### src/rtl/mem_access_stage.sv
// MEM pipeline stage: drives a req/gnt/rvalid data-memory port and holds the MEM/WB register.
// Define MEM_ALIGN_CHECK_EN to make word-misaligned accesses complete with a misalign pulse instead of a bus request.
module mem_access_stage #(
    parameter int MAX_WAIT = 15
) (
    input  logic        clk,
    input  logic        rstn,
    input  logic        WB_EN_IN,
    input  logic        MEM_R_EN_IN,
    input  logic        MEM_W_EN_IN,
    input  logic [31:0] PCIn,
    input  logic [31:0] ALUResIn,
    input  logic [31:0] STValIn,
    input  logic [4:0]  destIn,
    output logic        stall,
    output logic        dmem_req,
    output logic        dmem_we,
    output logic [31:0] dmem_addr,
    output logic [31:0] dmem_wdata,
    input  logic        dmem_gnt,
    input  logic        dmem_rvalid,
    input  logic [31:0] dmem_rdata,
    output logic        WB_EN,
    output logic        MEM_R_EN,
    output logic [31:0] PC,
    output logic [31:0] ALURes,
    output logic [31:0] MemData,
    output logic [4:0]  dest,
    output logic        bus_err,
    output logic        misalign
);

    typedef enum logic [1:0] {IDLE, REQ, RWAIT, CMPL} state_t;

    localparam int            CW      = (MAX_WAIT < 2) ? 1 : $clog2(MAX_WAIT + 1);
    localparam logic [CW-1:0] MAX_CNT = CW'(MAX_WAIT);

    state_t        state;
    state_t        state_nxt;
    logic [CW-1:0] wait_cnt;
    logic [31:0]   ld_buf;
    logic          access;
    logic          is_wr;
    logic          timeout;
    logic          mis_det;

    assign access  = MEM_R_EN_IN | MEM_W_EN_IN;
    assign is_wr   = MEM_W_EN_IN;
    assign timeout = ((state == REQ) || (state == RWAIT)) && (wait_cnt == MAX_CNT);

`ifdef MEM_ALIGN_CHECK_EN
    assign mis_det = |ALUResIn[1:0];
`else
    assign mis_det = 1'b0;
`endif

    assign dmem_addr  = ALUResIn;
    assign dmem_wdata = STValIn;

    always_ff @(posedge clk) begin
        if (rstn) state <= IDLE;
        else      state <= state_nxt;
    end

    // Timeout wins over a same-cycle gnt/rvalid so a late response never extends the access.
    always_comb begin
        state_nxt = state;
        case (state)
            IDLE: begin
                if (access) state_nxt = mis_det ? CMPL : REQ;
            end
            REQ: begin
                if (timeout)       state_nxt = CMPL;
                else if (dmem_gnt) state_nxt = is_wr ? CMPL : RWAIT;
            end
            RWAIT: begin
                if (timeout || dmem_rvalid) state_nxt = CMPL;
            end
            CMPL:    state_nxt = IDLE;
            default: state_nxt = IDLE;
        endcase
    end

    always_comb begin
        stall    = 1'b0;
        dmem_req = 1'b0;
        if (!rstn) begin
            case (state)
                IDLE:    stall = access;
                REQ:     begin stall = 1'b1; dmem_req = 1'b1; end
                RWAIT:   stall = 1'b1;
                default: stall = 1'b0;
            endcase
        end
        dmem_we = dmem_req & is_wr;
    end

    always_ff @(posedge clk) begin
        if (rstn) begin
            wait_cnt <= '0;
            ld_buf   <= '0;
            bus_err  <= 1'b0;
            misalign <= 1'b0;
        end else begin
            if (state == IDLE)
                wait_cnt <= '0;
            else if ((state == REQ) || (state == RWAIT))
                wait_cnt <= wait_cnt + CW'(1);
            if ((state == RWAIT) && dmem_rvalid)
                ld_buf <= dmem_rdata;
            bus_err  <= timeout;
            misalign <= (state == IDLE) && access && mis_det;
        end
    end

    // MEM/WB boundary: bubble while stalled; error flags are high only during CMPL.
    always_ff @(posedge clk) begin
        if (rstn) begin
            WB_EN    <= 1'b0;
            MEM_R_EN <= 1'b0;
            PC       <= '0;
            ALURes   <= '0;
            MemData  <= '0;
            dest     <= '0;
        end else if (stall) begin
            WB_EN <= 1'b0;
        end else begin
            WB_EN    <= WB_EN_IN & ~(bus_err | misalign);
            MEM_R_EN <= MEM_R_EN_IN;
            PC       <= PCIn;
            ALURes   <= ALUResIn;
            dest     <= destIn;
            MemData  <= ((state == CMPL) && !is_wr && !bus_err && !misalign) ? ld_buf : '0;
        end
    end

endmodule

### config.mk
export PLATFORM = ihp-sg13g2
export DESIGN_NAME = mem_access_stage
export DESIGN_NICKNAME = d
export VERILOG_FILES = /design/src/rtl/mem_access_stage.sv
export SDC_FILE = /design/constraint.sdc
export NUM_CORES = 1
export LEC_CHECK = 0
export BUFFER_PORTS_ARGS = -buffer_cell sg13g2_buf_2
export CORE_ASPECT_RATIO = 1.1
export CORE_MARGIN = 20
export CORE_UTILIZATION = 45
export CTS_CLUSTER_SIZE = 5
export DETAILED_ROUTE_END_ITERATION = 10
export PLACE_DENSITY_LB_ADDON = 0.05
export SLEW_MARGIN = 15
export SYNTH_ARGS = -nofsm -noshare
export SYNTH_HDL_FRONTEND = slang
export SYNTH_SLANG_ARGS = --single-unit
### constraint.sdc
create_clock -name clk -period 2.6 [get_ports clk]
set_clock_uncertainty 0.05 [all_clocks]
set_input_delay 0.26 -clock clk [delete_from_list [all_inputs] [get_ports clk]]
set_output_delay 0.26 -clock clk [all_outputs]
set_load 0.03 [all_outputs]
==> metrics.md, run 1 <==
| Metric | Value |
|---|---|
| Status | finished, violations left |
| Failing checks | max-fanout violations |
| Pin count of the biggest net entering global routing | 17 |
| Yosys reg bits | 142 |
| Sink Count | 142 |
| Die H | 206 um |
| Worst VDD drop | 0.0139 V |
| Fin. Hold Viols | 0 |
| Root buf cell | buf_8 |
| Hpwl dp | 21.0 mm |
| Io pins | 312 |
| Warnings from Yosys | 1 |
| Via count | 4,728 |
| Max-fanout violation count | 1 |
| Synth top area cells | dfrbpq_1 61%, a21o_1 11%, and2_1 8.3% |
| Crit path buf inv count | 3 |
| Setup repair bufs after CTS | 0 |
| Top cell type's share of synthesized area | 0.614 |
| Post-Route Setup TNS | 0 ns |
| XOR/XNOR Fraction of Synth Area | 0.00256 |
| Clock Pin Slew Worst Setup and Hold Paths | 0.03 ns |
| Post-synth cell types | 25 |
| Via/cell ratio | 4.75 |
| # setup viols final | 0 |
| Kind of critical path | reg -> out |
| CTS HTree Levels | 5 |
| GPL Wtd Cong | 0.619 |
| Metal4 usage | 0.00343 |
| Slowest CP cell | dfrbpq_1 |
| Complex-gate fraction of the synthesized area | 0.149 |
| Sequential area share after synthesis | 0.614 |
| First-pass GRT wire length | 37.1 mm |
| TritonCTS Buffers | 49 |
| Max-Cap Viols | 0 |
| Slew @ Worst Pin | 0.351 ns |
| Vias in the first global route | 5,224 |
| CP most frequent cell | buf_1 |
| Largest family of logic cells by synthesized area | simple AND/OR/NAND/NOR gates |
| Die width | 191 um |
| Residual DRC | 0 |
| Routed length per instance | 25.5 um |
| Filler cells | 1,247 |
| Multi-input gate area | 0.00342 mm2 |
| RSZ-0062 raised after global routing | false |
| Tap cells | 0 |
| DRT iter0 DRCs | 126 |
| Global route hottest layer | Metal2 |
| Post-Syn Area | 0.0113 mm2 |
| Core ar. | 0.0245 mm2 |
| Register area | 0.00696 mm2 |
| Grt Metal3 use | 0.129 |
| Worst path top cell family by delay | buffers and inverters |
| Yosys top cell by area | dfrbpq_1 |
| Total power draw | 6.29 mW |
| First-pass iteration count of the detailed router | 4 |
| Count of input and output buffers | 246 |
| Initial antenna violation count | 0 |
| Total die area | 0.0395 mm2 |
| CTS tree | done |
| FMAX | 557 MHz |
| Startpoint types | register |
| Grt total ovfl | 0 |
| Multiplexer area fraction after synthesis | 0 |
| PwrDens | 401 mW/mm2 |
| Deepest clock path buffer count | 3 |
| Worst-path cell chain | or4_1, and2_1, buf_1, buf_1, buf_2 |
| PostCTS Resize Cnt | 0 |
| Overall Global Routing Usage | 0.0849 |
| Max_slew headroom | 0.860 |
| Area grow syn2layout | 38.4% |
| DRT antenna net count | 0 |
| Diodes inserted | 0 |
| Slowest stage delay, CP | 0.26 ns |
| Num rows | 43 |
| Clk Latency, worst-skew pair | 0.37 ns |
| Hold crit path type | in -> reg |
| Synth Instances | 596 |
| Simple-gate share of the synthesized area | 0.150 |
| Period utilization | 0.691 |
| CP arrival | 1.49 ns |
| Worst Setup End Kind | output pin |
| Crit-path max FO | 8 |
| Final wirelength | 25.4 mm |
| Mean post-synth cell area | 19.0 um2 |
| Tmin final | 1.80 ns |
| Worst path required time | 2.29 ns |
| Initial Utilization | 0.462 |
| Final Net Count | 1,124 |
| Metal2 usage in global routing | 0.219 |
| Layout cell share with drive strength beyond 1 | 0.299 |
| Final Max Slew Viols | 0 |
| P_leak | 661 nW |
area by class of cell:
| type | count | share of cell area |
|---|---|---|
| Inverter | 2 | 0.000695 |
| Clock buffer | 49 | 0.0960 |
| Clock inverter | 14 | 0.00486 |
| Tie cell | 143 | 0.0662 |
| Sequential cell | 142 | 0.444 |
| Multi-Input combinational cell | 347 | 0.218 |
| Timing Repair Buffer | 299 | 0.170 |
metrics by stage:
stage	area (um2)	hold WS, ns	setup slack [ns]	utilization	std cells
5_1_grt	15700	0.00160	0.644	0.640	996
6_report	15700	0.0139	0.803	0.640	996
4_1_cts	15700	0.000643	0.771	0.639	995
3_5_place_dp	14000	0.241	0.906	0.571	927
2_1_floorplan	12400	0.227	1.31	-	737
3_3_place_gp	14000	0.235	0.991	0.571	927
placed cells by master (no fill, tap or decap), drive strengths merged:
cell,instances
and2,104
tiehi,142
nor2,9
nand2b,3
dlygate4sd3,6
o21ai,2
xnor2,2
nor3,4
buf,342
nor2b,4
a21o,101
nand3,1
tielo,1
inv,16
a21oi,43
nand2,69
nor4,3
and4,1
or4,1
dfrbpq,142
power breakdown:
| part | total [mW] | switching (mW) | internal, mW |
|---|---|---|---|
| clock | 2.61 | 0.775 | 1.84 |
| sequential | 3.17 | 0.0439 | 3.12 |
| combinational | 0.511 | 0.314 | 0.197 |
| total | 6.29 | 1.13 | 5.16 |
cells in the mapped netlist (all sizes together):
master / instances
nor2b: 4
a21oi: 43
and4: 1
tielo: 1
tiehi: 1
or4: 1
nand2b: 3
o21ai: 2
nor3: 4
dfrbpq: 142
and2: 104
nor4: 3
a21o: 101
nand3: 1
nand2: 69
inv: 2
xnor2: 2
buf: 103
nor2: 9
per-layer routing:
layer | vias up | routed length (um)
Metal1 | 2654 | -
Metal2 | 2023 | 14100
Metal3 | 51 | 11100
Metal4 | 0 | 269
Metal5 | - | 0
what timing repair did:
| item | CTS | global route |
|---|---|---|
| endpoints found under the setup margin | 0 | 0 |
| endpoints found under the hold margin | 5 | 1 |
| hold buffers | 5 | 1 |
state kept, by name (all words and copies together), names as in the netlist:
| signal | cells |
|---|---|
| PC | 32 |
| MEM_R_EN | 1 |
| WB_EN | 1 |
| MemData | 32 |
| ld_buf | 32 |
| bus_err | 1 |
| state | 2 |
| ALURes | 32 |
| dest | 5 |
| wait_cnt | 4 |
worst register-to-register path, stage by stage, from the launching register on:
cell and delay, ns:
dfrbpq_1 0.23, or4_1 0.25, a21oi_1 0.18, buf_1 0.21, buf_1 0.18, buf_1 0.18, and2_1 0.13, a21o_1 0.07
final timing paths:
kind | cells after the start | to | startpoint | slack, ns
min reg2reg | 2 | ld_buf[27] | ld_buf[27] | 0.24
max reg2reg | 7 | ALURes[28] | state[1] | 1.00
max | 5 | stall | state[0] | 0.80
min | 3 | ld_buf[29] | dmem_rdata[29] | 0.01
kinds of logic after synthesis:
group                     count (synthesis)
AOI/OAI and AO/OA                       146
xor gates and xnor gates                  2
buffers and inverters                   105
DFF                                     142
other                                     2
and+or+nand+nor                         199
Note: power is estimated with default switching activity, not from simulation.
==> run 2, diff against run 1 <==
- ABC_AREA: default -> 1
- clock period: 2.6 -> 1.5 ns (I/O delays scaled with it)
==> metrics.md, run 2 <==
| Metric | Value |
|---|---|
| Yosys top cell by area | dfrbpq_1 |
| R2r worst-path depth | 9 |
| DRT iter0 DRCs | 165 |
| Residual DRC | 0 |
| Flop-to-flop setup slack | 0.23 ns |
| CP arrival | 1.22 ns |
| Mean post-synth cell area | 17.3 um2 |
| Initial Utilization | 0.469 |
| GPL Wtd Cong | 0.602 |
| Final Net Count | 1,384 |
| Kind of critical path | in -> out |
| Final Max Slew Viols | 0 |
| Vias in the first global route | 6,085 |
| Slew @ Worst Pin | 0.237 ns |
| Reg2reg start | state[1] |
| Status | finished, violations left |
| Synth Instances | 738 |
| Slowest CP cell | dlygate4sd3_1 |
| DRT antenna net count | 0 |
| Initial antenna violation count | 0 |
| Deepest clock path buffer count | 3 |
| # setup viols final | 0 |
| Post-synth top cells | 172 x nand2_1, 142 x dfrbpq_1, 136 x nand2_2 |
| Hpwl dp | 21.7 mm |
| Worst VDD drop | 0.00882 V |
| Placed Instances | 1,084 |
| Top cell type's share of synthesized area | 0.546 |
| Crit-path max FO | 8 |
| Sw Share | 0.212 |
| Layout Cells excl Fill | 1,256 |
| RSZ-0062 raised after global routing | false |
| Synth top area cells | dfrbpq_1 55%, nand2_2 12%, nand2_1 9.8% |
| Yosys reg bits | 142 |
| Via/cell ratio | 4.53 |
| FMAX | 706 MHz |
| Sink Count | 142 |
| Routed length per instance | 22.3 um |
| Most frequent cells in the layout | 261 x buf_2, 172 x nand2_1, 142 x tiehi |
| Slowest stage delay, CP | 0.36 ns |
| Via count | 5,687 |
| Post-synth cell types | 25 |
| First-pass iteration count of the detailed router | 4 |
| Most common cell after layout, fill and taps aside | buf_2 |
| Max-fanout violation count | 1 |
| Clk Latency, worst-skew pair | 0.37 ns |
| Filler cells | 1,314 |
| Worst-path cell chain | dlygate4sd3_1, buf_2, nor2_1, a21oi_2, inv_2, nor2_2, buf_8, buf_2, buf_4 |
| Post-Syn Area | 0.0127 mm2 |
| Cell-internal power | 9.73 mW |
| Min-delay src | MEM_W_EN_IN |
| Hold crit path type | in -> reg |
| Clock group share of total power | 0.365 |
| CP most frequent cell | buf_2 |
| Total die area | 0.0434 mm2 |
| Top-count cell post-synth | nand2_1 |
| Layout cell share with drive strength beyond 1 | 0.369 |
| Fin. Hold Viols | 0 |
| Overall Global Routing Usage | 0.0852 |
| Worst path required time | 1.30 ns |
| CTS tree | done |
| CTS HTree Levels | 5 |
| Comb pwr share | 0.152 |
| Io pins | 312 |
| Count of input and output buffers | 246 |
| Top_reg_cell synth | dfrbpq_1 |
| Startpoint types | primary input |
| Sequential area share after synthesis | 0.546 |
| Worst Setup End Kind | output pin |
| Final wirelength | 28.1 mm |
| Warnings from Yosys | 1 |
| Clock Pin Slew Worst Setup and Hold Paths | 0.02 ns |
| Failing checks | max-fanout violations |
| Grt total ovfl | 0 |
| Area grow syn2layout | 43.8% |
| Pin count of the biggest net entering global routing | 17 |
| Num rows | 45 |
| Sequential Power Share | 0.483 |
| Core ar. | 0.0272 mm2 |
| Tmin final | 1.42 ns |
| Tap cells | 0 |
| Die width | 200 um |
| First-pass GRT wire length | 42.0 mm |
| Period utilization | 0.944 |
| PwrDens | 674 mW/mm2 |
| P_leak | 700 nW |
| Reg2Reg Capture Point | PC[18] |
| Min-Delay Endpoint | MemData[2] |
| Sw Pwr | 2.61 mW |
| Max-Cap Viols | 0 |
| Root buf cell | buf_8 |
| TritonCTS Buffers | 49 |
| Max_slew headroom | 0.906 |
| Cells on Worst Hold Path | 6 |
| Die H | 216 um |
| Diodes inserted | 0 |
| Post-Route Setup TNS | 0 ns |
run 2: cell types whose count changed in the layout (fill, tap and decap cells not counted), sizes merged, moves of 3 or more:
cell / previous run / this run
dlygate4sd3: 6 / 104
inv: 16 / 56
and2: 104 / 1
o21ai: 2 / 34
nor2b: 4 / 34
a21o: 101 / 0
nand2b: 3 / 0
nor2: 9 / 22
nand2: 69 / 308
a21oi: 43 / 38
nor4: 3 / 0
buf: 342 / 365
run 2: kinds of logic after synthesis:
group                     synth area share
other                              0.00114
buffers and inverters                0.140
and+or+nand+nor                      0.260
xor gates and xnor gates           0.00114
AOI/OAI and AO/OA                   0.0517
DFF                                  0.546
run 2: per-stage QoR:
step	total power [mW]	setup WS [ns]	hold WS (ns)	util	area [um2]
2_1_floorplan	7.45	0.425	0.156	-	13800
3_3_place_gp	7.68	0.231	0.222	0.552	15000
3_5_place_dp	7.70	0.195	0.223	0.552	15000
4_1_cts	12.4	0.0319	0.0978	0.673	18300
5_1_grt	12.8	0.0173	0.125	0.674	18300
6_report	12.3	0.0833	0.104	0.674	18300
run 2: how the worst max path moves through the flow:
stage	slack [ns]	endpoint	cells past startpoint	start
after floorplan	0.43	dmem_we	4	state[0]
after global placement	0.23	ALURes[12]	8	state[1]
after detailed placement	0.19	ALURes[19]	8	state[0]
after CTS	0.03	stall	7	state[1]
after global routing	0.02	stall	7	state[1]
final	0.08	stall	9	MEM_R_EN_IN
run 2: repair_timing:
action	4_1_cts	5_1_grt
pin swaps	1	0
setup buffers	1	4
hold buffers	104	0
hold endpoints to repair	104	0
endpoints found under the setup margin	1	1
resized for setup	4	0
run 2: critical path, delay by kind of cell:
| family | cells | cell delay, ns |
|---|---|---|
| simple gates | 2 | 0.13 |
| buf+inv | 6 | 0.82 |
| compound gates | 1 | 0.10 |
run 2: routing by layer:
metal | share of wire | routed length (um) | up-vias | track usage
Metal1 | - | - | 3189 | -
Metal2 | 0.52 | 14600 | 2423 | 0.202
Metal3 | 0.46 | 13000 | 73 | 0.141
Metal4 | 0.019 | 530 | 2 | 0.00329
Metal5 | 0.000071 | 2 | - | 0
run 2: power groups by stage:
stage / logic (mW) / clock network [mW] / registers [mW]
3_3_place_gp: 1.68 / 0 / 6.00
4_1_cts: 1.87 / 4.58 / 5.97
2_1_floorplan: 1.21 / 0 / 6.24
5_1_grt: 2.06 / 4.77 / 5.99
6_report: 1.88 / 4.51 / 5.96
3_5_place_dp: 1.69 / 0 / 6.01
run 2: cell type report:
cell class                 instances  area, um2  area share
clock inverter                    14       76.2     0.00416
inverter                          42        238      0.0130
clock buffer                      49       1500      0.0821
timing repair buffer             420       4520       0.247
sequential                       142       6960       0.380
multi-input combinational        446       3990       0.218
tie                              143       1040      0.0566
==> run 3, diff against run 2 <==
==> constraint.sdc (replaced) <==
create_clock -name clk -period 1.5 [get_ports clk]
set_clock_uncertainty 0.05 [all_clocks]
set_input_delay 0.075 -clock clk [delete_from_list [all_inputs] [get_ports clk]]
set_output_delay 0.075 -clock clk [all_outputs]
set_load 0.03 [all_outputs]
==> metrics.md, run 3 (synthesis results as in run 2) <==
| Metric | Value |
|---|---|
| Layout cell share with drive strength beyond 1 | 0.374 |
| Design area | 0.0185 mm2 |
| Hold crit path type | in -> reg |
| Slowest stage delay, CP | 0.37 ns |
| Hpwl dp | 21.7 mm |
| Crit path buf inv count | 3 |
| Max-Cap Viols | 0 |
| Worst VDD drop | 0.00860 V |
| Most common cell after layout, fill and taps aside | buf_2 |
| Worst-path cell chain | nor2_2, a21oi_2, nor2_2, buf_8, buf_1, nand2_1, nand2_1, dlygate4sd3_1 |
| Final wirelength | 28.3 mm |
| Deepest clock path buffer count | 3 |
| Final Max Slew Viols | 0 |
| Post-DP Area | 0.0152 mm2 |
| Post-Route Setup TNS | 0 ns |
| Grt total ovfl | 0 |
| CP arrival | 1.59 ns |
| Die H | 216 um |
| Tap cells | 0 |
| GPL Wtd Cong | 0.602 |
| Register area | 0.00696 mm2 |
| Die width | 200 um |
| Max_slew headroom | 0.909 |
| Via count | 5,648 |
| Clk Latency, worst-skew pair | 0.36 ns |
| Root buf cell | buf_8 |
| Period utilization | 0.930 |
| P_leak | 698 nW |
| Vias in the first global route | 6,133 |
| Startpoint types | register |
| Setup WS pre-CTS | 0.229 ns |
| Filler cells | 1,307 |
| Core ar. | 0.0272 mm2 |
| Max-fanout violation count | 1 |
| Layout Cells excl Fill | 1,253 |
| Initial antenna violation count | 0 |
| Slew @ Worst Pin | 0.228 ns |
| Final Worst Setup Slack | 0.105 ns |
| Multi-input gate area | 0.00399 mm2 |
| CTS tree | done |
| Worst path required time | 1.69 ns |
| Worst Setup End Kind | register |
| First-pass iteration count of the detailed router | 4 |
| Tmin final | 1.39 ns |
| TritonCTS Buffers | 49 |
| Routed length per instance | 22.6 um |
| Hold slack | 0.0393 ns |
| # setup viols final | 0 |
| RSZ-0062 raised after global routing | false |
| Cells on Worst Hold Path | 5 |
| Io pins | 312 |
| Fin. Hold Viols | 0 |
| First-pass GRT wire length | 42.5 mm |
| Initial Utilization | 0.469 |
| R2r worst-path depth | 8 |
| Diodes inserted | 0 |
| Pin count of the biggest net entering global routing | 17 |
| Kind of critical path | reg -> reg |
| Failing checks | max-fanout violations |
| Clock Pin Slew Worst Setup and Hold Paths | 0.03 ns |
| CP startpoint | state[1] |
| Sink Count | 142 |
| Slowest CP cell | dlygate4sd3_1 |
| DRT iter0 DRCs | 145 |
| PwrDens | 673 mW/mm2 |
| DRT antenna net count | 0 |
| Count of input and output buffers | 246 |
| Crit-path max FO | 8 |
| Min-delay src | dmem_rvalid |
| FMAX | 717 MHz |
| Area grow syn2layout | 45.1% |
| Total die area | 0.0434 mm2 |
| Overall Global Routing Usage | 0.0859 |
| Worst path top cell family by delay | buffers and inverters |
| Status | finished, violations left |
| Final Net Count | 1,381 |
| Final core occ | 0.680 |
| Residual DRC | 0 |
| CTS HTree Levels | 5 |
| Reg2reg start | state[1] |
| Placed Instances | 1,084 |
| Via/cell ratio | 4.51 |
| Most frequent cells in the layout | 255 x buf_2, 172 x nand2_1, 142 x tiehi |
| Total power draw | 12.4 mW |
| Stages on worst setup path | 8 |
| Num rows | 45 |
run 3: changes by cell type in the layout (fill, tap and decap cells not counted):
cell | previous run | this run
dlygate4sd3_1 | 104 | 105
buf_8 | 35 | 47
buf_2 | 261 | 255
buf_4 | 3 | 2
buf_1 | 50 | 41
run 3: what timing repair did:
| item | 4_1_cts | 5_1_grt |
|---|---|---|
| endpoints found under the hold margin | 108 | 0 |
| gates resized for setup | 4 | 0 |
| setup endpoints to repair | 1 | 0 |
| hold buffers | 105 | 0 |
| setup buffers | 1 | 0 |
run 3: layer usage:
metal	vias to the layer above	track usage	routed length, um
Metal1	3189	-	-
Metal2	2387	0.203	14800
Metal3	72	0.143	12900
Metal4	0	0.00309	512
Metal5	-	0	0
run 3: worst paths after layout:
kind                      to  slack, ns
hold reg to reg        WB_EN       0.23
setup reg to reg     dest[4]       0.11
hold / removal    ld_buf[26]       0.04
setup / recovery     dest[4]       0.11
run 3: worst register-to-register path, stage by stage (launching register included):
cell	delay [ns]
dfrbpq_2	0.22
nor2_2	0.09
a21oi_2	0.09
nor2_2	0.11
buf_8	0.12
buf_1	0.12
nand2_1	0.06
nand2_1	0.04
dlygate4sd3_1	0.37
run 3: report_power, final:
part           internal, mW  total [mW]  switching (mW)
combinational         0.838        1.95            1.11
sequential             5.78        5.97           0.190
clock                  3.18        4.52            1.33
run 3: cell type report:
cell class,count,share of cell area
flip-flops and latches,142,0.376
multi-input cells,446,0.216
clock buffers,49,0.0814
tie cells,143,0.0561
inverters,42,0.0129
repair buffers,417,0.253
clock inverters,14,0.00412
